Note: the PDK is modified. The flow below ran on IHP SG13G2 with a modified .lib file, in which the cells' delays, pin capacitances and power were randomly rescaled. The results are therefore not those of the original IHP SG13G2. The other PDK files (.lef, .gds, wire RC) are unchanged.

--- src/rtl/fht_input_loader.sv ---
// Serial loader for four FHT banks, bit-reversed unless FHT_LOADER_BITREV_BYPASS_EN (natural order).
// Write 1 cycle after accept; oREADY low outside LOAD until fht_control reports done.
module fht_input_loader #(
  parameter int A_BIT = 8,
  parameter int D_BIT = 16
) (
  input  logic             iCLK,
  input  logic             iRESET,
  input  logic [D_BIT-1:0] iDATA,
  input  logic             iVALID,
  output logic             oREADY,
  input  logic             iFHT_RDY,
  output logic             oSTART,
  output logic [A_BIT-1:0] oADDR_WR,
  output logic [D_BIT-1:0] oDATA,
  output logic [3:0]       oBANK_WE,
  output logic             oBUSY
);

  localparam int N_BIT = A_BIT + 2;

  typedef enum logic [2:0] {
    S_IDLE,
    S_LOAD,
    S_START,
    S_WAIT_BSY,
    S_WAIT_DONE
  } state_t;

  state_t           state_q, state_d;
  logic [N_BIT-1:0] n_q, n_d;
  logic [N_BIT-1:0] map_n;
  logic             busy_q, busy_d;
  logic             start_q, start_d;
  logic [3:0]       we_q, we_d;
  logic [A_BIT-1:0] addr_q, addr_d;
  logic [D_BIT-1:0] data_q, data_d;
  logic             accept;

  always_comb begin
    map_n = '0;
`ifdef FHT_LOADER_BITREV_BYPASS_EN
    map_n = n_q;
`else
    for (int i = 0; i < N_BIT; i++) begin
      map_n[i] = n_q[N_BIT-1-i];
    end
`endif
  end

  assign oREADY = (state_q == S_LOAD);
  assign accept = iVALID & oREADY;

  always_comb begin
    state_d = state_q;
    n_d     = n_q;
    busy_d  = busy_q;
    start_d = 1'b0;
    we_d    = 4'b0000;
    addr_d  = addr_q;
    data_d  = data_q;
    case (state_q)
      S_IDLE: begin
        if (iFHT_RDY) state_d = S_LOAD;
      end
      S_LOAD: begin
        if (accept) begin
          we_d   = 4'b0001 << map_n[N_BIT-1 -: 2];
          addr_d = map_n[A_BIT-1:0];
          data_d = iDATA;
          busy_d = 1'b1;
          if (n_q == {N_BIT{1'b1}}) begin
            n_d     = '0;
            state_d = S_START;
          end else begin
            n_d = n_q + 1'b1;
          end
        end
      end
      // oSTART is registered, so it lands one cycle after the final bank write.
      S_START: begin
        start_d = 1'b1;
        state_d = S_WAIT_BSY;
      end
      S_WAIT_BSY: begin
        if (!iFHT_RDY) state_d = S_WAIT_DONE;
      end
      S_WAIT_DONE: begin
        if (iFHT_RDY) begin
          state_d = S_LOAD;
          busy_d  = 1'b0;
        end
      end
      default: state_d = S_IDLE;
    endcase
  end

  always_ff @(posedge iCLK) begin
    if (!iRESET) begin
      state_q <= S_IDLE;
      n_q     <= '0;
      busy_q  <= 1'b0;
      start_q <= 1'b0;
      we_q    <= 4'b0000;
      addr_q  <= '0;
      data_q  <= '0;
    end else begin
      state_q <= state_d;
      n_q     <= n_d;
      busy_q  <= busy_d;
      start_q <= start_d;
      we_q    <= we_d;
      addr_q  <= addr_d;
      data_q  <= data_d;
    end
  end

  assign oSTART   = start_q;
  assign oBANK_WE = we_q;
  assign oADDR_WR = addr_q;
  assign oDATA    = data_q;
  assign oBUSY    = busy_q;

endmodule

--- config.mk ---
export PLATFORM = ihp-sg13g2
export DESIGN_NAME = fht_input_loader
export DESIGN_NICKNAME = d
export VERILOG_FILES = /design/src/rtl/fht_input_loader.sv
export SDC_FILE = /design/constraint.sdc
export NUM_CORES = 1
export LEC_CHECK = 0
export ABC_AREA = 0
export BUFFER_PORTS_ARGS = -buffer_cell sg13g2_buf_2
export CORE_AREA = 18 18 129 132
export CTS_CLUSTER_SIZE = 7
export DETAILED_ROUTE_END_ITERATION = 16
export DIE_AREA = 0 0 147 150
export GPL_ROUTABILITY_DRIVEN = 0
export LIB_FILES = /design/modified/sg13g2_stdcell_typ_1p20V_25C.lib
export PLACE_DENSITY_LB_ADDON = 0.15
export SLEW_MARGIN = 10
export SYNTH_ARGS = -nofsm -noshare
export SYNTH_HDL_FRONTEND = slang
export SYNTH_SLANG_ARGS = --single-unit
--- constraint.sdc ---
create_clock -name iCLK -period 1.52 [get_ports iCLK]
set_input_delay 0 -clock iCLK [delete_from_list [all_inputs] [get_ports iCLK]]
set_output_delay 0 -clock iCLK [all_outputs]
set_load 0.005 [all_outputs]
--- ihp-sg13g2_excerpts/config.mk ---
# From ihp-sg13g2/config.mk (excerpt)
# A value set with ?= is a default, which the design's own settings replace.
export DONT_USE_CELLS += \
sg13g2_lgcp_1 \
sg13g2_sighold \
sg13g2_slgcp_1 \
sg13g2_dfrbp_2
export IO_PLACER_V ?= Metal2
export IO_PLACER_H ?= Metal3
export MIN_ROUTING_LAYER    ?= Metal2
export MAX_ROUTING_LAYER    ?= Metal5
--- ihp-sg13g2_excerpts/tech.lef ---
# From ihp-sg13g2/lef/sg13g2_tech.lef (excerpt)
LAYER Metal2
  TYPE ROUTING ;
  DIRECTION VERTICAL ;
  PITCH 0.48 ;
  WIDTH 0.20 ;
END Metal2
LAYER Metal3
  TYPE ROUTING ;
  DIRECTION HORIZONTAL ;
  PITCH 0.42 ;
  WIDTH 0.20 ;
END Metal3
LAYER Metal4
  TYPE ROUTING ;
  DIRECTION VERTICAL ;
  PITCH 0.48 ;
  WIDTH 0.20 ;
END Metal4
LAYER Metal5
  TYPE ROUTING ;
  DIRECTION HORIZONTAL ;
  PITCH 0.42 ;
  WIDTH 0.20 ;
END Metal5
# From ihp-sg13g2/lef/sg13g2_stdcell.lef (excerpt)
SITE CoreSite
  CLASS CORE ;
  SIZE 0.48 BY 3.78 ;
END CoreSite
--- ihp-sg13g2_excerpts/setRC.tcl ---
# From ihp-sg13g2/setRC.tcl (excerpt)
# Resistance in kohm and capacitance in pF, per um of wire. Final timing uses extracted values instead.
set_layer_rc -layer Metal2 -resistance 2.53519E-03 -capacitance 1.69121E-04
set_layer_rc -layer Metal3 -resistance 1.54329E-03 -capacitance 1.82832E-04
set_layer_rc -layer Metal4 -resistance 6.31424E-04 -capacitance 1.66454E-04
set_layer_rc -layer Metal5 -resistance 6.84051E-04 -capacitance 8.57431E-05
set_wire_rc -signal -resistance 2.07259E-03 -capacitance 1.73072E-04
set_wire_rc -clock -resistance 2.48603E-03 -capacitance 1.44812E-04
--- ihp-sg13g2_excerpts/modified/cells.lib ---
/* Modified .lib (not the original IHP SG13G2 values) */
/* Excerpt of the modified library that the flow read. It holds, for a selection of cell families,
   the type with the most total area after synthesis of the first run. It also covers part of the
   worst setup path after layout of the first run. Some of that path's arcs have their delay table,
   with only the index points near the path's slews and loads. The other tables are samples, cut to
   their first index points. Other cells, attributes and tables are omitted. */
/* /design/modified/sg13g2_stdcell_typ_1p20V_25C.lib (modified) */
library (sg13g2_stdcell_typ_1p20V_25C) {
  delay_model : table_lookup;
  capacitive_load_unit (1,pf);
  leakage_power_unit : "1pW";
  time_unit : "1ns";
  voltage_unit : "1V";
  nom_voltage : 1.2;
  power_lut_template (POWER_7x7ds1) {
    variable_1 : input_transition_time;
    variable_2 : total_output_net_capacitance;
  }
  lu_table_template (TIMING_DELAY_7x7ds1) {
    variable_1 : input_net_transition;
    variable_2 : total_output_net_capacitance;
  }
  power_lut_template (passive_POWER_7x1ds1) {
    variable_1 : input_transition_time;
  }
  cell (sg13g2_a21oi_1) {
    area : 9.072;
    cell_leakage_power : 83.5682;
    pin (Y) {
      direction : "output";
      function : "!((A1*A2)+B1)";
      timing () {
        related_pin : "A2";
        timing_sense : negative_unate;
        timing_type : combinational;
        cell_fall (TIMING_DELAY_7x7ds1) {
          index_1 ("0.0186, 0.0966");
          index_2 ("0.001, 0.0234, 0.039");
          values ( \
            "0.0236123, 0.0746512, 0.109217", \
            "0.0391636, 0.0948148, 0.129667" \
          );
        }
      }
      internal_power () {
        related_pin : "B1";
        rise_power (POWER_7x7ds1) {
          index_1 ("0.0186, 0.0966, 0.174");
          index_2 ("0.001, 0.0234, 0.039");
          values ( \
            "0.00178587, 0.00214219, 0.00210932", \
            "0.00173854, 0.00194401, 0.00198226", \
            "0.00186117, 0.00188305, 0.00193043" \
          );
        }
      }
    }
    pin (A1) {
      direction : "input";
      capacitance : 0.00289336;
    }
    pin (A2) {
      direction : "input";
      capacitance : 0.00292751;
    }
    pin (B1) {
      direction : "input";
      capacitance : 0.00276316;
    }
  }
  cell (sg13g2_and4_1) {
    area : 14.5152;
    cell_leakage_power : 206.596;
    pin (X) {
      direction : "output";
      function : "(A*B*C*D)";
      timing () {
        related_pin : "A";
        timing_sense : positive_unate;
        timing_type : combinational;
        cell_rise (TIMING_DELAY_7x7ds1) {
          index_1 ("0.0186, 0.0966, 0.174");
          index_2 ("0.001, 0.0234, 0.039");
          values ( \
            "0.101267, 0.175018, 0.215574", \
            "0.128035, 0.202398, 0.242881", \
            "0.149898, 0.225077, 0.26583" \
          );
        }
      }
    }
    pin (A) {
      direction : "input";
      capacitance : 0.00317549;
    }
    pin (B) {
      direction : "input";
      capacitance : 0.00334436;
    }
    pin (C) {
      direction : "input";
      capacitance : 0.00333819;
    }
    pin (D) {
      direction : "input";
      capacitance : 0.00334886;
    }
  }
  cell (sg13g2_buf_1) {
    area : 7.2576;
    pin (X) {
      direction : "output";
      function : "A";
      timing () {
        related_pin : "A";
        timing_sense : positive_unate;
        timing_type : combinational;
        cell_fall (TIMING_DELAY_7x7ds1) {
          index_1 ("0.0966, 0.174, 0.3294, 0.6408");
          index_2 ("0.0234, 0.039, 0.0648");
          values ( \
            "0.120816, 0.150522, 0.199346", \
            "0.138944, 0.168744, 0.217698", \
            "0.165401, 0.195119, 0.244128", \
            "0.201681, 0.23143, 0.280322" \
          );
        }
      }
    }
    pin (A) {
      direction : "input";
      capacitance : 0.0028066;
    }
  }
  cell (sg13g2_buf_2) {
    area : 9.072;
    cell_leakage_power : 236.008;
    pin (X) {
      direction : "output";
      function : "A";
    }
    pin (A) {
      direction : "input";
      capacitance : 0.00324788;
    }
  }
  cell (sg13g2_dfrbpq_1) {
    area : 48.9888;
    cell_leakage_power : 791.3;
    pin (Q) {
      direction : "output";
      function : "IQ";
      timing () {
        related_pin : "CLK";
        timing_sense : non_unate;
        timing_type : rising_edge;
        cell_fall (TIMING_DELAY_7x7ds1) {
          index_1 ("0.0186, 0.0966, 0.174");
          index_2 ("0.0234, 0.039");
          values ( \
            "0.138018, 0.160862", \
            "0.162923, 0.185858", \
            "0.179591, 0.202501" \
          );
        }
      }
    }
    pin (CLK) {
      direction : "input";
      capacitance : 0.00282507;
      internal_power () {
        rise_power (passive_POWER_7x1ds1) {
          index_1 ("0.0186, 0.0966");
          values ( \
            "0.0086165, 0.00831519" \
          );
        }
      }
    }
    pin (D) {
      direction : "input";
      capacitance : 0.00144801;
    }
    pin (RESET_B) {
      direction : "input";
      capacitance : 0.00518839;
    }
    ff (IQ,IQN) {
      clear : "RESET_B'";
      clocked_on : "CLK";
      next_state : "D";
    }
  }
  cell (sg13g2_inv_1) {
    area : 5.4432;
    cell_leakage_power : 45.9923;
    pin (Y) {
      direction : "output";
      function : "!(A)";
      timing () {
        related_pin : "A";
        timing_sense : negative_unate;
        timing_type : combinational;
        cell_rise (TIMING_DELAY_7x7ds1) {
          index_1 ("0.0186, 0.0966, 0.174");
          index_2 ("0.001, 0.0234, 0.039");
          values ( \
            "0.0189195, 0.0781051, 0.117886", \
            "0.0366467, 0.117189, 0.158555", \
            "0.0455026, 0.148148, 0.194338" \
          );
        }
      }
    }
    pin (A) {
      direction : "input";
      capacitance : 0.00332624;
    }
  }
  cell (sg13g2_mux2_1) {
    area : 18.144;
    cell_leakage_power : 234.022;
    pin (X) {
      direction : "output";
      function : "(!S*A0)+(S*A1)";
      timing () {
        related_pin : "A0";
        timing_sense : positive_unate;
        timing_type : combinational;
        cell_rise (TIMING_DELAY_7x7ds1) {
          index_1 ("0.0186, 0.0966, 0.174");
          index_2 ("0.001, 0.0234, 0.039");
          values ( \
            "0.0738744, 0.139909, 0.181417", \
            "0.107082, 0.173428, 0.215026", \
            "0.12968, 0.196861, 0.238592" \
          );
        }
      }
    }
    pin (A0) {
      direction : "input";
      capacitance : 0.0035591;
    }
    pin (A1) {
      direction : "input";
      capacitance : 0.0036923;
    }
    pin (S) {
      direction : "input";
      capacitance : 0.0064644;
    }
  }
  cell (sg13g2_nand2_1) {
    area : 7.2576;
    cell_leakage_power : 78.8082;
    pin (Y) {
      direction : "output";
      function : "!(A*B)";
    }
    pin (A) {
      direction : "input";
      capacitance : 0.00349198;
    }
    pin (B) {
      direction : "input";
      capacitance : 0.00360353;
    }
  }
  cell (sg13g2_nand2b_1) {
    area : 9.072;
    pin (Y) {
      direction : "output";
      function : "!(!A_N*B)";
      timing () {
        related_pin : "A_N";
        timing_sense : positive_unate;
        timing_type : combinational;
        cell_fall (TIMING_DELAY_7x7ds1) {
          index_1 ("0.0186, 0.0966");
          index_2 ("0.039, 0.0648");
          values ( \
            "0.22722, 0.335111", \
            "0.260834, 0.368848" \
          );
        }
      }
    }
    pin (A_N) {
      direction : "input";
      capacitance : 0.00271304;
    }
    pin (B) {
      direction : "input";
      capacitance : 0.0036607;
    }
  }
  cell (sg13g2_nor2_1) {
    area : 7.2576;
    cell_leakage_power : 98.679;
    pin (Y) {
      direction : "output";
      function : "!(A+B)";
      timing () {
        related_pin : "A";
        timing_sense : negative_unate;
        timing_type : combinational;
        cell_rise (TIMING_DELAY_7x7ds1) {
          index_1 ("0.0186, 0.0966");
          index_2 ("0.001, 0.0234, 0.039");
          values ( \
            "0.0230713, 0.0951044, 0.144483", \
            "0.0360858, 0.112222, 0.161767" \
          );
        }
      }
    }
    pin (A) {
      direction : "input";
      capacitance : 0.00374004;
    }
    pin (B) {
      direction : "input";
      capacitance : 0.00359044;
    }
  }
  cell (sg13g2_o21ai_1) {
    area : 9.072;
    cell_leakage_power : 93.7136;
    pin (Y) {
      direction : "output";
      function : "!((A1+A2)*B1)";
      timing () {
        related_pin : "A1";
        timing_sense : negative_unate;
        timing_type : combinational;
        cell_rise (TIMING_DELAY_7x7ds1) {
          index_1 ("0.0966, 0.174");
          index_2 ("0.001, 0.0234, 0.039");
          values ( \
            "0.0963018, 0.258592, 0.367309", \
            "0.115023, 0.286603, 0.395717" \
          );
        }
      }
      internal_power () {
        related_pin : "B1";
        rise_power (POWER_7x7ds1) {
          index_1 ("0.0186, 0.0966");
          index_2 ("0.001, 0.0234, 0.039");
          values ( \
            "0.00105295, 0.00137225, 0.00136751", \
            "0.00095759, 0.0012255, 0.00124973" \
          );
        }
      }
    }
    pin (A1) {
      direction : "input";
      capacitance : 0.0032704;
    }
    pin (A2) {
      direction : "input";
      capacitance : 0.00324038;
    }
    pin (B1) {
      direction : "input";
      capacitance : 0.00311334;
    }
  }
  cell (sg13g2_or3_1) {
    area : 12.7008;
    cell_leakage_power : 181.665;
    pin (X) {
      direction : "output";
      function : "(A+B+C)";
      timing () {
        related_pin : "A";
        timing_sense : positive_unate;
        timing_type : combinational;
        cell_rise (TIMING_DELAY_7x7ds1) {
          index_1 ("0.0186, 0.0966, 0.174");
          index_2 ("0.001, 0.0234, 0.039");
          values ( \
            "0.0542274, 0.111045, 0.147762", \
            "0.0885713, 0.145721, 0.182403", \
            "0.111921, 0.169987, 0.206638" \
          );
        }
      }
    }
    pin (A) {
      direction : "input";
      capacitance : 0.00249046;
    }
    pin (B) {
      direction : "input";
      capacitance : 0.00242652;
    }
    pin (C) {
      direction : "input";
      capacitance : 0.00230696;
    }
  }
  cell (sg13g2_tiehi) {
    area : 7.2576;
    cell_leakage_power : 61.5501;
    pin (L_HI) {
      direction : "output";
      function : "1";
    }
  }
  cell (sg13g2_xnor2_1) {
    area : 14.5152;
    cell_leakage_power : 257.092;
    pin (Y) {
      direction : "output";
      function : "!(A^B)";
      timing () {
        related_pin : "A";
        timing_sense : non_unate;
        timing_type : combinational;
        cell_rise (TIMING_DELAY_7x7ds1) {
          index_1 ("0.0186, 0.0966");
          index_2 ("0.001, 0.0234, 0.039");
          values ( \
            "0.0402531, 0.137947, 0.204497", \
            "0.060634, 0.161751, 0.22857" \
          );
        }
      }
    }
    pin (A) {
      direction : "input";
      capacitance : 0.00550935;
    }
    pin (B) {
      direction : "input";
      capacitance : 0.00498654;
    }
  }
}
(results with the modified .lib)
======== After elaboration in Yosys (flattened, before gate mapping) ========
Cells that the tools add are included.
word-level totals
  flip-flop bits (word level) ............. 43
  bits of input ports ..................... 20
  output and inout port bits .............. 31
  logic and storage cells ................. 37
cells by class
  add/subtract/negate cells ............... 1
  equal/unequal tests ..................... 10
  shift operators ......................... 1
  muxes and demuxes ....................... 10
  bitwise logic cells ..................... 1
  reductions and logical operators ........ 7
operators by type and width
  cell                     number
  $mux W3                  4
  $pmux W3 S4              1
  $add A10 B1 Y10 const B  1
  $eq A10 B10 Y1 const B   1
  $mux W10                 1
  $eq A3 B2 Y1 const B     2
  $ne A2 B1 Y1 const B     3
  $reduce_and A3 Y1        2
  $ne A2 B2 Y1 const B     2
  $reduce_and A4 Y1        1
  $shl A1 B2 Y4 const A    1
  $eq A3 B1 Y1 const B     1
  $eq A3 B3 Y1 const B     1
  $logic_not A3 Y1         1
  $mux W1                  3
  $pmux W1 S2              1
  $reduce_and A2 Y1        1
  $reduce_bool A2 Y1       1
  $reduce_or A2 Y1         1
  $and A1 B1 Y1            1

======== Depth between registers and ports, before layout ========
Gate-level depths: netlist of the first run.
  depth in word-level cells ............... 4
  mapped depth ............................ 5

======== Worst setup path after synthesis of the first run ========
No wires, ideal clock.
  path type ............................... reg-to-reg
  start ................................... register n_q[1]
  end ..................................... register n_q[9]
  data arrival time ....................... 0.645 ns
  setup slack ............................. 0.797 ns
  stages on the path, launching flop included .. 5
  path buffers ............................ 0
  clock period less this slack ............ 0.723 ns
  cells stage by stage .................... dfrbpq_1 -> and4_1 -> and4_1 -> nand4_1 -> a21oi_1
on the way
  cells in the longest elaborated chain, start to end .. 2
ends and longest elaborated chain
  what                                                      RTL line  source
  from (decl)                                               31        logic [N_BIT-1:0] n_q, n_d;
  from (signal assigned)                                    109       n_q <= n_d;
  $add A10 B1 Y10 / $eq A10 B10 Y1 (equally long branches)  76, 72
  $mux W10 (*)                                              72        if (n_q == {N_BIT{1'b1}}) begin
Mark *: on every way between the ends. The rest lies on a longest branch, timed or not.
A chain may end at the register's enable or synchronous reset.

======== Worst setup path in the final report of the first run ========
  start ................................... register state_q[2]
  end ..................................... register data_q[3] (netlist: oDATA[3])
on the way
  cells in the longest elaborated chain, start to end .. 3
ends and longest elaborated chain
  what                             RTL line  source
  from (decl)                      30        state_t state_q, state_d;
  from (signal assigned)           108       state_q <= state_d;
  $eq A3 B1 Y1 (*)                 51, 62
  $and A1 B1 Y1                    52        assign accept = iVALID & oREADY;
  $reduce_and A2 Y1 (no line) (*)  -
  to (signal assigned)             114       data_q <= data_d;
  to (decl)                        37        logic [D_BIT-1:0] data_q, data_d;
Marked as above.

======== The excerpt's cells in the synthesized netlist of the first run ========
cells by type
  cell              number  total area (µm²)
  dfrbpq_1          43      2106.5
  a21oi_1           29      263.1
  o21ai_1           28      254.0
  nand2_1           31      225.0
  nor2_1            11      79.8
  xnor2_1           5       72.6
  buf_2             6       54.4
  inv_1             9       49.0
  buf_1             5       36.3
  mux2_1            2       36.3
  and4_1            2       29.0
  nand2b_1          3       27.2
  or3_1             1       12.7
  tiehi             1       7.3
  other types (12)  33      339.3
  all cells         209     3592.5

======== Slew, load and delay along the final worst setup path of the first run ========
Extracted parasitics: loads include the wires, and delays are computed at the effective capacitance, not at the whole load.
launch
  path type ............................... reg-to-reg
  clock arrival at the launching flip-flop .. 0.2029 ns
arcs
  cell      pins      edges         input wire delay (ns)  slew at the input (ns)  fanout  load capacitance (pF)  cell delay (ns)
  dfrbpq_1  CLK -> Q  rise -> fall  0.0000                 0.0438                  7       0.0307                 0.1565
  nand2b_1  A_N -> Y  fall -> fall  0.0004                 0.0657                  6       0.0395                 0.2490
  buf_1     A -> X    fall -> fall  0.0010                 0.2369                  8       0.0405                 0.1818
  buf_1     A -> X    fall -> fall  0.0009                 0.1121                  8       0.0399                 0.1552
  o21ai_1   A1 -> Y   fall -> rise  0.0010                 0.1097                  1       0.0038                 0.1203
  a21oi_1   A2 -> Y   rise -> fall  0.0000                 0.0873                  1       0.0024                 0.0407
end of the path
  data arrival time ....................... 1.1098 ns
  required time ........................... 1.6422 ns
  setup slack ............................. 0.5324 ns

(results with the modified .lib)
==> results of run 1 <==
==> flip-flops by register name (all words and copies together), names as in the netlist <==
| signal | count |
|---|---|
| oBANK_WE | 4 |
| n_q | 10 |
| oADDR_WR | 8 |
| state_q | 3 |
| oSTART | 1 |
| oDATA | 16 |
| oBUSY | 1 |
==> placed cells by master, fill, tap and decap left out, drive strengths merged, types with 3 or more instances in the layout <==
cell type | synthesis | layout
dlygate4sd3 | 0 | 18
nand4 | 5 | 5
inv | 9 | 9
buf | 12 | 81
o21ai | 28 | 28
dfrbpq | 43 | 43
nand2b | 3 | 3
nor2 | 13 | 13
tiehi | 1 | 43
nor4 | 3 | 3
nand2 | 31 | 31
a21oi | 29 | 29
nor3 | 7 | 7
nand3 | 5 | 5
xnor2 | 5 | 5
and2 | 3 | 3
==> repair_timing <==
item	CTS	global route
hold endpoints to repair	19	0
endpoints found under the setup margin	0	0
hold buffers	18	0
==> stage by stage <==
stage	hold slack (ns)	cell area, um^2	power (mW)	util, %	cells
after floorplan	0.0347	3900	1.30	-	251
after detailed placement	0.112	4370	1.36	36.1	306
after CTS	0.0464	4830	1.92	39.9	338
after global placement	0.113	4370	1.36	36.1	306
final	0.0588	4830	1.90	39.9	338
after global routing	0.0555	4830	1.99	39.9	338
==> kinds of logic (layout without fill, tap and decap cells) <==
family,Yosys count,after routing,synth area share [%]
AO/OA/AOI/OAI,59,59,15.0
other,1,43,0.202
multiplexers,2,2,1.01
flip-flops,43,43,58.6
XOR/XNOR,7,7,2.83
buffers and inverters,21,108,4.29
AND/OR/NAND/NOR,76,76,18.0
==> worst paths after layout <==
| path | start | cells past startpoint | to |
|---|---|---|---|
| worst min-delay path | iVALID | 5 | oBUSY |
| worst min register to register | oADDR_WR[0] | 2 | oADDR_WR[0] |
| worst max register to register | state_q[2] | 5 | oDATA[3] |
| worst max-delay path | state_q[2] | 5 | oDATA[3] |
==> power by group through the flow <==
stage	clock network [mW]	registers, mW	logic, mW
3_5_place_dp	0	1.24	0.118
5_1_grt	0.598	1.23	0.165
3_3_place_gp	0	1.24	0.118
4_1_cts	0.549	1.23	0.147
6_report	0.523	1.23	0.146
2_1_floorplan	0	1.24	0.0651
==> routing by layer <==
metal | wire length, um | GRT usage, %
Metal2 | 3850 | 11.4
Metal3 | 3290 | 7.82
Metal4 | 33 | 0
Metal5 | 0 | 0
==> final cells by class <==
type	instances	area share [%]
flip-flops and latches	43	43.6
inverters	9	1.01
tie cells	43	6.46
multi-input cells	144	27.4
repair buffers	85	18.1
clock buffers	14	3.45
==> worst max-delay path, cell delays in order, from the launching register on <==
cell and delay [ns]:
dfrbpq_1 0.16, nand2b_1 0.25, buf_1 0.18, buf_1 0.16
o21ai_1 0.12, a21oi_1 0.04
==> results.md, run 1 <==
* Result of the run: completed
* Category of the critical setup timing path: reg -> reg
* Power per cell area at 393 nW/um^2
* Worst Setup End Kind: flip-flop
* Port-buffer cells at 50
* Wirelength per Cell at 21.2 um
* Top cell type by total area after synthesis: dfrbpq_1
* Post-route DRC at 0
* Number of endpoints failing setup at the final stage at 0
* Dominant register cell in the synthesized netlist: dfrbpq_1
* Number of well-tap cells placed at 0
* HPWL after detailed placement at 5470 um
* Largest net degree at the start of global routing at 9
* Clock input transition at the sequential cells of the worst setup and hold paths at 0.04 ns
* Max Freq at 1010 MHz
* Number of levels in the clock H-tree at 3
* Post-layout nets at 355
* Final max-slew violation count at 0
* Combinational power share at 7.7%
* Clock share of power at 27.6%
* Antenna Diode Count at 0
* Count of unique library cells instantiated by Yosys at 26
* Post-Syn Instances at 209
* Detailed Route WL at 7170 um
* Placeable core area at 12100 um^2
* Number of warnings issued by yosys at 1
* Setup slack of the worst register-to-register path at 0.53 ns
* Residual antenna-violating net count after detailed routing at 0
* Relative max-transition margin at 90.6%
* Sequential share of power at 64.7%
* Top cells by area in the synthesized netlist: dfrbpq_1 (59%), a21oi_1 (7.3%), o21ai_1 (7.1%)
* Sequential cell area at 2110 um^2
* Final critical-path share of the clock period at 65.0%
* Internal portion of total power at 1.53 mW
* Die Width at 147 um
* Mean cell area of the mapped netlist at 17.2 um^2
* Vias in the first global route at 1850
* Sum Neg Setup Slack at 0 ns
* Leakage power total at 507 nW
* Proportion of synthesized chip area in sequential cells at 58.6%
* Switching fraction of total power at 19.2%
* Total overflow reported by the global router at 0
* Clock tree from TritonCTS: built
* Startpoint class of the critical path: flip-flop
* RSZ-0062 raised after global routing: false
* Pre-CTS worst setup slack at 0.557 ns
* Maximum number of buffers from clock root to sink at 2
* Footprint of the multi-input gates at 1320 um^2
* Gr usage total at 4.70%
* Req. time, crit path at 1.64 ns
* CTS sink cnt at 43
* Full die area at 22100 um^2
* Synthesis-to-finish area growth at 34.5%
* Data arrival at the endpoint of the critical path at 1.11 ns
* Number of max-fanout violations in the final report at 0
* Number of cell rows at 29
* Number of max-cap violations at 0
* Number of fill cells in the layout at 816
* NetSw at 0.364 mW
* Skew-Pair Late Insertion Delay at 0.20 ns
* Slew of the pin with the lowest slew margin at 0.237 ns
* Starting utilization of the core area at 29.7%
* Summed instance area of the synthesized netlist at 3590 um^2
* Clock tree skew after final layout at 0.00790 ns
* Min-delay worst type: in -> reg
* Count of pins on the block boundary at 51
* Most instantiated library cell after synthesis: dfrbpq_1
* Fin. Hold Viols at 0
* Wire length of the first global-routing pass at 11500 um
* Synth Register Bits at 43
* Largest fanout of any net on the critical path at 8
* Via density per instance at 5.09
* Setup bufs post-CTS at 0
* Height of the chip at 150 um
* Number of CTS-inserted buffers at 9
* Violation count after the first detailed-routing iteration at 103
* Ranking of synthesized cells by instance count: dfrbpq_1 (43), nand2_1 (31), a21oi_1 (29), o21ai_1 (28), nor2_1 (11)
* Fraction of post-synthesis cell area in the top cell type by area at 58.6%
* Post-route worst setup slack at 0.532 ns
* Initial antenna violation count at 0
* IR drop worst, VDD at 7950 uV
* Fraction of final layout cells with drive strength greater than 1 at 18.3%
* Post-CTS Resized at 0
* Clock period minus worst slack at 0.988 ns
* Drt first pass iters at 4
* Clock root buffer: buf_4
* Total vias in the final route at 1720
No activity file was read; power rests on OpenSTA's default activity.
==> run 2: changes to the inputs <==
- clock period: 1.52 -> 1 ns (I/O delays scaled with it)
(results with the modified .lib)
==> run 2 against run 1 <==
Effect of this change:
- setup slack lost 0.38 ns
- cell area grew 1.2%
- combinational power grew 59%
- clock skew shrank 0.0050 ns
- clock power grew 52%
- clock-buffer cell count is the same
- critical endpoint is now oDATA[15]
==> results.md, run 2 (synthesis results as in run 1) <==
* Result of the run: completed
* Wire length of the first global-routing pass at 11800 um
* Clock tree skew after final layout at 0.00293 ns
* Clock tree from TritonCTS: built
* Internal portion of total power at 2.34 mW
* Req. time, crit path at 1.13 ns
* Vias in the first global route at 1874
* Leakage power total at 508 nW
* Largest net degree at the start of global routing at 9
* HPWL after detailed placement at 5630 um
* Category of the critical setup timing path: reg -> reg
* Fin. Hold Viols at 0
* Final critical-path share of the clock period at 85.0%
* Combinational power share at 8.0%
* Pre-CTS worst setup slack at 0.155 ns
* Initial antenna violation count at 0
* Violation count after the first detailed-routing iteration at 72
* Power per cell area at 591 nW/um^2
* Worst hold path stage count at 5
* Number of levels in the clock H-tree at 3
* Via density per instance at 5.09
* Min-delay worst type: in -> reg
* Max Freq at 1180 MHz
* Starting utilization of the core area at 29.7%
* Number of CTS-inserted buffers at 9
* Switching fraction of total power at 19.2%
* Drt first pass iters at 4
* Maximum number of buffers from clock root to sink at 2
* Post-route worst setup slack at 0.150 ns
* Number of cells on the worst reg-to-reg path at 5
* Max FFs per register at 16
* Data arrival at the endpoint of the critical path at 0.98 ns
* Full die area at 22100 um^2
* Synthesis-to-finish area growth at 36.2%
* Wirelength per Cell at 21.2 um
* Sum Neg Setup Slack at 0 ns
* NetSw at 0.556 mW
* Clock input transition at the sequential cells of the worst setup and hold paths at 0.04 ns
* Port-buffer cells at 50
* CTS sink cnt at 43
* Detailed Route WL at 7300 um
* Largest fanout of any net on the critical path at 8
* Commonest non-fill, non-tap cells in the layout: buf_2 (51), dfrbpq_1 (43), tiehi (43)
* Placeable core area at 12100 um^2
* Clock share of power at 27.5%
* Relative max-transition margin at 91.2%
* Final max-slew violation count at 0
* RSZ-0062 raised after global routing: false
* Number of endpoints failing setup at the final stage at 0
* Antenna Diode Count at 0
* Worst Setup End Kind: flip-flop
* # hold bufs at CTS at 18
* Height of the chip at 150 um
* Number of well-tap cells placed at 0
* Post-route DRC at 0
* Clock period minus worst slack at 0.850 ns
* Die Width at 147 um
* Startpoint class of the critical path: flip-flop
* IR drop worst, VDD at 9630 uV
* Residual antenna-violating net count after detailed routing at 0
* Setup bufs post-CTS at 0
* Most common cell after layout, fill and taps aside: buf_2
* Total overflow reported by the global router at 0
* Post-layout nets at 361
* Gr usage total at 4.86%
* Total vias in the final route at 1752
* Number of max-fanout violations in the final report at 0
* Post-CTS Resized at 0
* Launch point of the worst reg-to-reg path: state_q[0]
* Fraction of final layout cells with drive strength greater than 1 at 18.3%
* CP Launch Point: state_q[0]
* Hold Path Origin: iVALID
* Slew of the pin with the lowest slew margin at 0.220 ns
* Number of cell rows at 29
* Count of pins on the block boundary at 51
* Sequential share of power at 64.5%
* Skew-Pair Late Insertion Delay at 0.20 ns
* Final core area utilization at 40.4%
* Clock root buffer: buf_4
* Number of max-cap violations at 0
-- run 2: cell types whose count changed in the layout (fill, tap and decap cells not counted) --
cell | before | now
buf_8 | 0 | 1
buf_1 | 21 | 26
-- run 2: critical path, stage by stage (launching register included) --
cell,delay (ns)
dfrbpq_1,0.17
nand2b_1,0.16
buf_2,0.13
buf_1,0.14
o21ai_1,0.13
a21oi_1,0.04
-- run 2: stage by stage --
| step | std cells | area [um^2] | total power, mW | hold WS, ns |
|---|---|---|---|---|
| after floorplan | 251 | 3900 | 1.98 | 0.0347 |
| after global placement | 312 | 4430 | 2.07 | 0.115 |
| after detailed placement | 312 | 4430 | 2.08 | 0.120 |
| after CTS | 344 | 4890 | 2.94 | 0.0489 |
| after global routing | 344 | 4890 | 3.04 | 0.0592 |
| final | 344 | 4890 | 2.89 | 0.0544 |
-- run 2: power groups by stage --
stage	sequential [mW]	combinational, mW	clock, mW
finish	1.87	0.232	0.796
global route	1.87	0.262	0.913
CTS	1.86	0.234	0.843
detailed placement	1.89	0.191	0
global placement	1.88	0.190	0
floorplan	1.88	0.0990	0
-- run 2: path summary, 6_finish.rpt --
kind,to,slack [ns]
max,oDATA[15],0.15
min,oBUSY,0.05
max reg2reg,oDATA[15],0.15
min reg2reg,oDATA[1],0.20
-- run 2: layout make-up --
type,count,area (um^2)
tie cells,43,312
flip-flops and latches,43,2110
multi-input cells,144,1320
clock buffers,14,167
fillers,796,7210
inverters,9,49.0
repair buffers,91,933
-- run 2: metal layers --
metal | vias up | GRT usage [%] | routed length, um
Metal1 | 975 | - | -
Metal2 | 770 | 12.4 | 3970
Metal3 | 7 | 7.63 | 3290
Metal4 | 0 | 0 | 37
Metal5 | - | 0 | 0
==> run 3: changes to the inputs <==
- clock period: 1 -> 0.8 ns (I/O delays scaled with it)
(results with the modified .lib)
==> run 3 against run 2 <==
Effect of this change:
- setup slack lost 0.096 ns
- non-clock buffer count grew 13
- via count shrank 0.57%
- critical path depth shrank 1
- flip-flop and latch count is the same
- register-to-register slack lost 0.096 ns
==> results.md, run 3 (synthesis results as in run 1) <==
* Result of the run: completed
* Power per cell area at 727 nW/um^2
* Number of CTS-inserted buffers at 9
* Height of the chip at 150 um
* Startpoint class of the critical path: flip-flop
* CP Launch Point: n_q[5]
* Worst Setup End Kind: flip-flop
* Max Freq at 1340 MHz
* Capturing instance or port of the critical path: n_q[8]
* IR drop worst, VDD at 10200 uV
* Clock tree skew after final layout at 0.00318 ns
* Full die area at 22100 um^2
* Drt first pass iters at 4
* Die Width at 147 um
* Detailed Route WL at 7380 um
* Clock tree from TritonCTS: built
* Post-layout nets at 374
* Final critical-path share of the clock period at 93.3%
* Placeable core area at 12100 um^2
* Vias in the first global route at 1881
* Residual antenna-violating net count after detailed routing at 0
* Sum Neg Setup Slack at 0 ns
* Final core area utilization at 41.3%
* Footprint of the multi-input gates at 1320 um^2
* CTS sink cnt at 43
* Sequential cell area at 2110 um^2
* Launch point of the worst reg-to-reg path: n_q[5]
* Data arrival at the endpoint of the critical path at 0.87 ns
* Max FFs per register at 16
* Via density per instance at 4.88
* Skew-Pair Late Insertion Delay at 0.20 ns
* Number of max-cap violations at 0
* HPWL after detailed placement at 5580 um
* Relative max-transition margin at 92.1%
* Gr usage total at 4.88%
* Setup slack of the worst register-to-register path at 0.05 ns
* Crit-path slowest cell: nand3_1
* Category of the critical setup timing path: reg -> reg
* Post-route DRC at 0
* Violation count after the first detailed-routing iteration at 70
* Slew of the pin with the lowest slew margin at 0.197 ns
* Total vias in the final route at 1742
* Number of well-tap cells placed at 0
* Starting utilization of the core area at 29.7%
* Wirelength per Cell at 20.7 um
* Number of cells on the worst reg-to-reg path at 4
* Number of endpoints failing setup at the final stage at 0
* Area of placed instances at 4520 um^2
* Number of cell rows at 29
* Clock period minus worst slack at 0.746 ns
* Fin. Hold Viols at 0
* Port-buffer cells at 50
* Final max-slew violation count at 0
* Number of fill cells in the layout at 792
* RSZ-0062 raised after global routing: false
* Synthesis-to-finish area growth at 39.0%
* Number of levels in the clock H-tree at 3
* Count of pins on the block boundary at 51
* Maximum number of buffers from clock root to sink at 2
* Fraction of final layout cells with drive strength greater than 1 at 19.6%
* Req. time, crit path at 0.92 ns
* Number of instances in the placed design at 325
* Post-layout instance area at 5000 um^2
* Most common cell after layout, fill and taps aside: buf_2
* Total overflow reported by the global router at 0
* Min-delay worst type: in -> reg
* Largest net degree at the start of global routing at 9
* Largest fanout of any net on the critical path at 4
* Initial antenna violation count at 0
* Reg-to-reg endpoint: n_q[8]
* Clock input transition at the sequential cells of the worst setup and hold paths at 0.04 ns
* Clock root buffer: buf_4
* Critical-path cell list: and2_1, nand3_1, nor2_1, mux2_1
* Wire length of the first global-routing pass at 11800 um
* Setup bufs post-CTS at 0
* Antenna Diode Count at 0
* Final std cells w/o fill at 357
* Commonest non-fill, non-tap cells in the layout: buf_2 (57), dfrbpq_1 (43), tiehi (43)
* Number of max-fanout violations in the final report at 0
* Leakage power total at 502 nW
* Largest stage delay, worst path at 0.19 ns
* Total Power Consumption at 3.63 mW
-- run 3: report_power, final --
part	switching, mW	total, mW	internal, mW
Clock	0.520	1.00	0.480
Combinational	0.166	0.306	0.140
Sequential	0.0166	2.33	2.31
Total	0.703	3.63	2.93
-- run 3: critical path: cells and delay by family, from the launching register on --
family / cells / cell delay (ns)
muxes: 1 / 0.15
DFF: 1 / 0.15
and+or+nand+nor: 3 / 0.37
-- run 3: worst min path at each step --
stage	cells past startpoint	to	from	slack, ns
after floorplan	1	state_q[2]	iFHT_RDY	0.03
after global placement	2	state_q[2]	iFHT_RDY	0.12
after detailed placement	2	state_q[2]	iFHT_RDY	0.11
after CTS	5	oBUSY	iVALID	0.05
after global routing	5	oBUSY	iVALID	0.04
final	5	oBUSY	iVALID	0.06
-- run 3: routing by layer --
layer / share of wire, % / routed length, um / track usage [%]
Metal5: 0 / 0 / 0
Metal4: 0.33 / 24 / 0
Metal3: 45 / 3350 / 7.90
Metal2: 54 / 4010 / 12.1
-- run 3: area by class of cell --
cell class | instances | share of cell area, %
Timing Repair Buffer | 104 | 20.7
Sequential cell | 43 | 42.2
Clock buffer | 14 | 3.34
Inverter | 9 | 0.981
Tie cell | 43 | 6.25
Multi-Input combinational cell | 144 | 26.5
-- run 3: what timing repair did --
item                                   in CTS  in global routing
resized for setup                           0                  5
hold buffers                               18                  0
endpoints found under the hold margin      22                  0
setup endpoints to repair                   0                 18
-- run 3: through the flow --
stage,hold slack (ns),worst slack [ns]
after global placement,0.115,0.0483
after floorplan,0.0347,0.0771
after detailed placement,0.114,0.0359
after CTS,0.0452,0.0240
final,0.0573,0.0540
after global routing,0.0442,0.000544
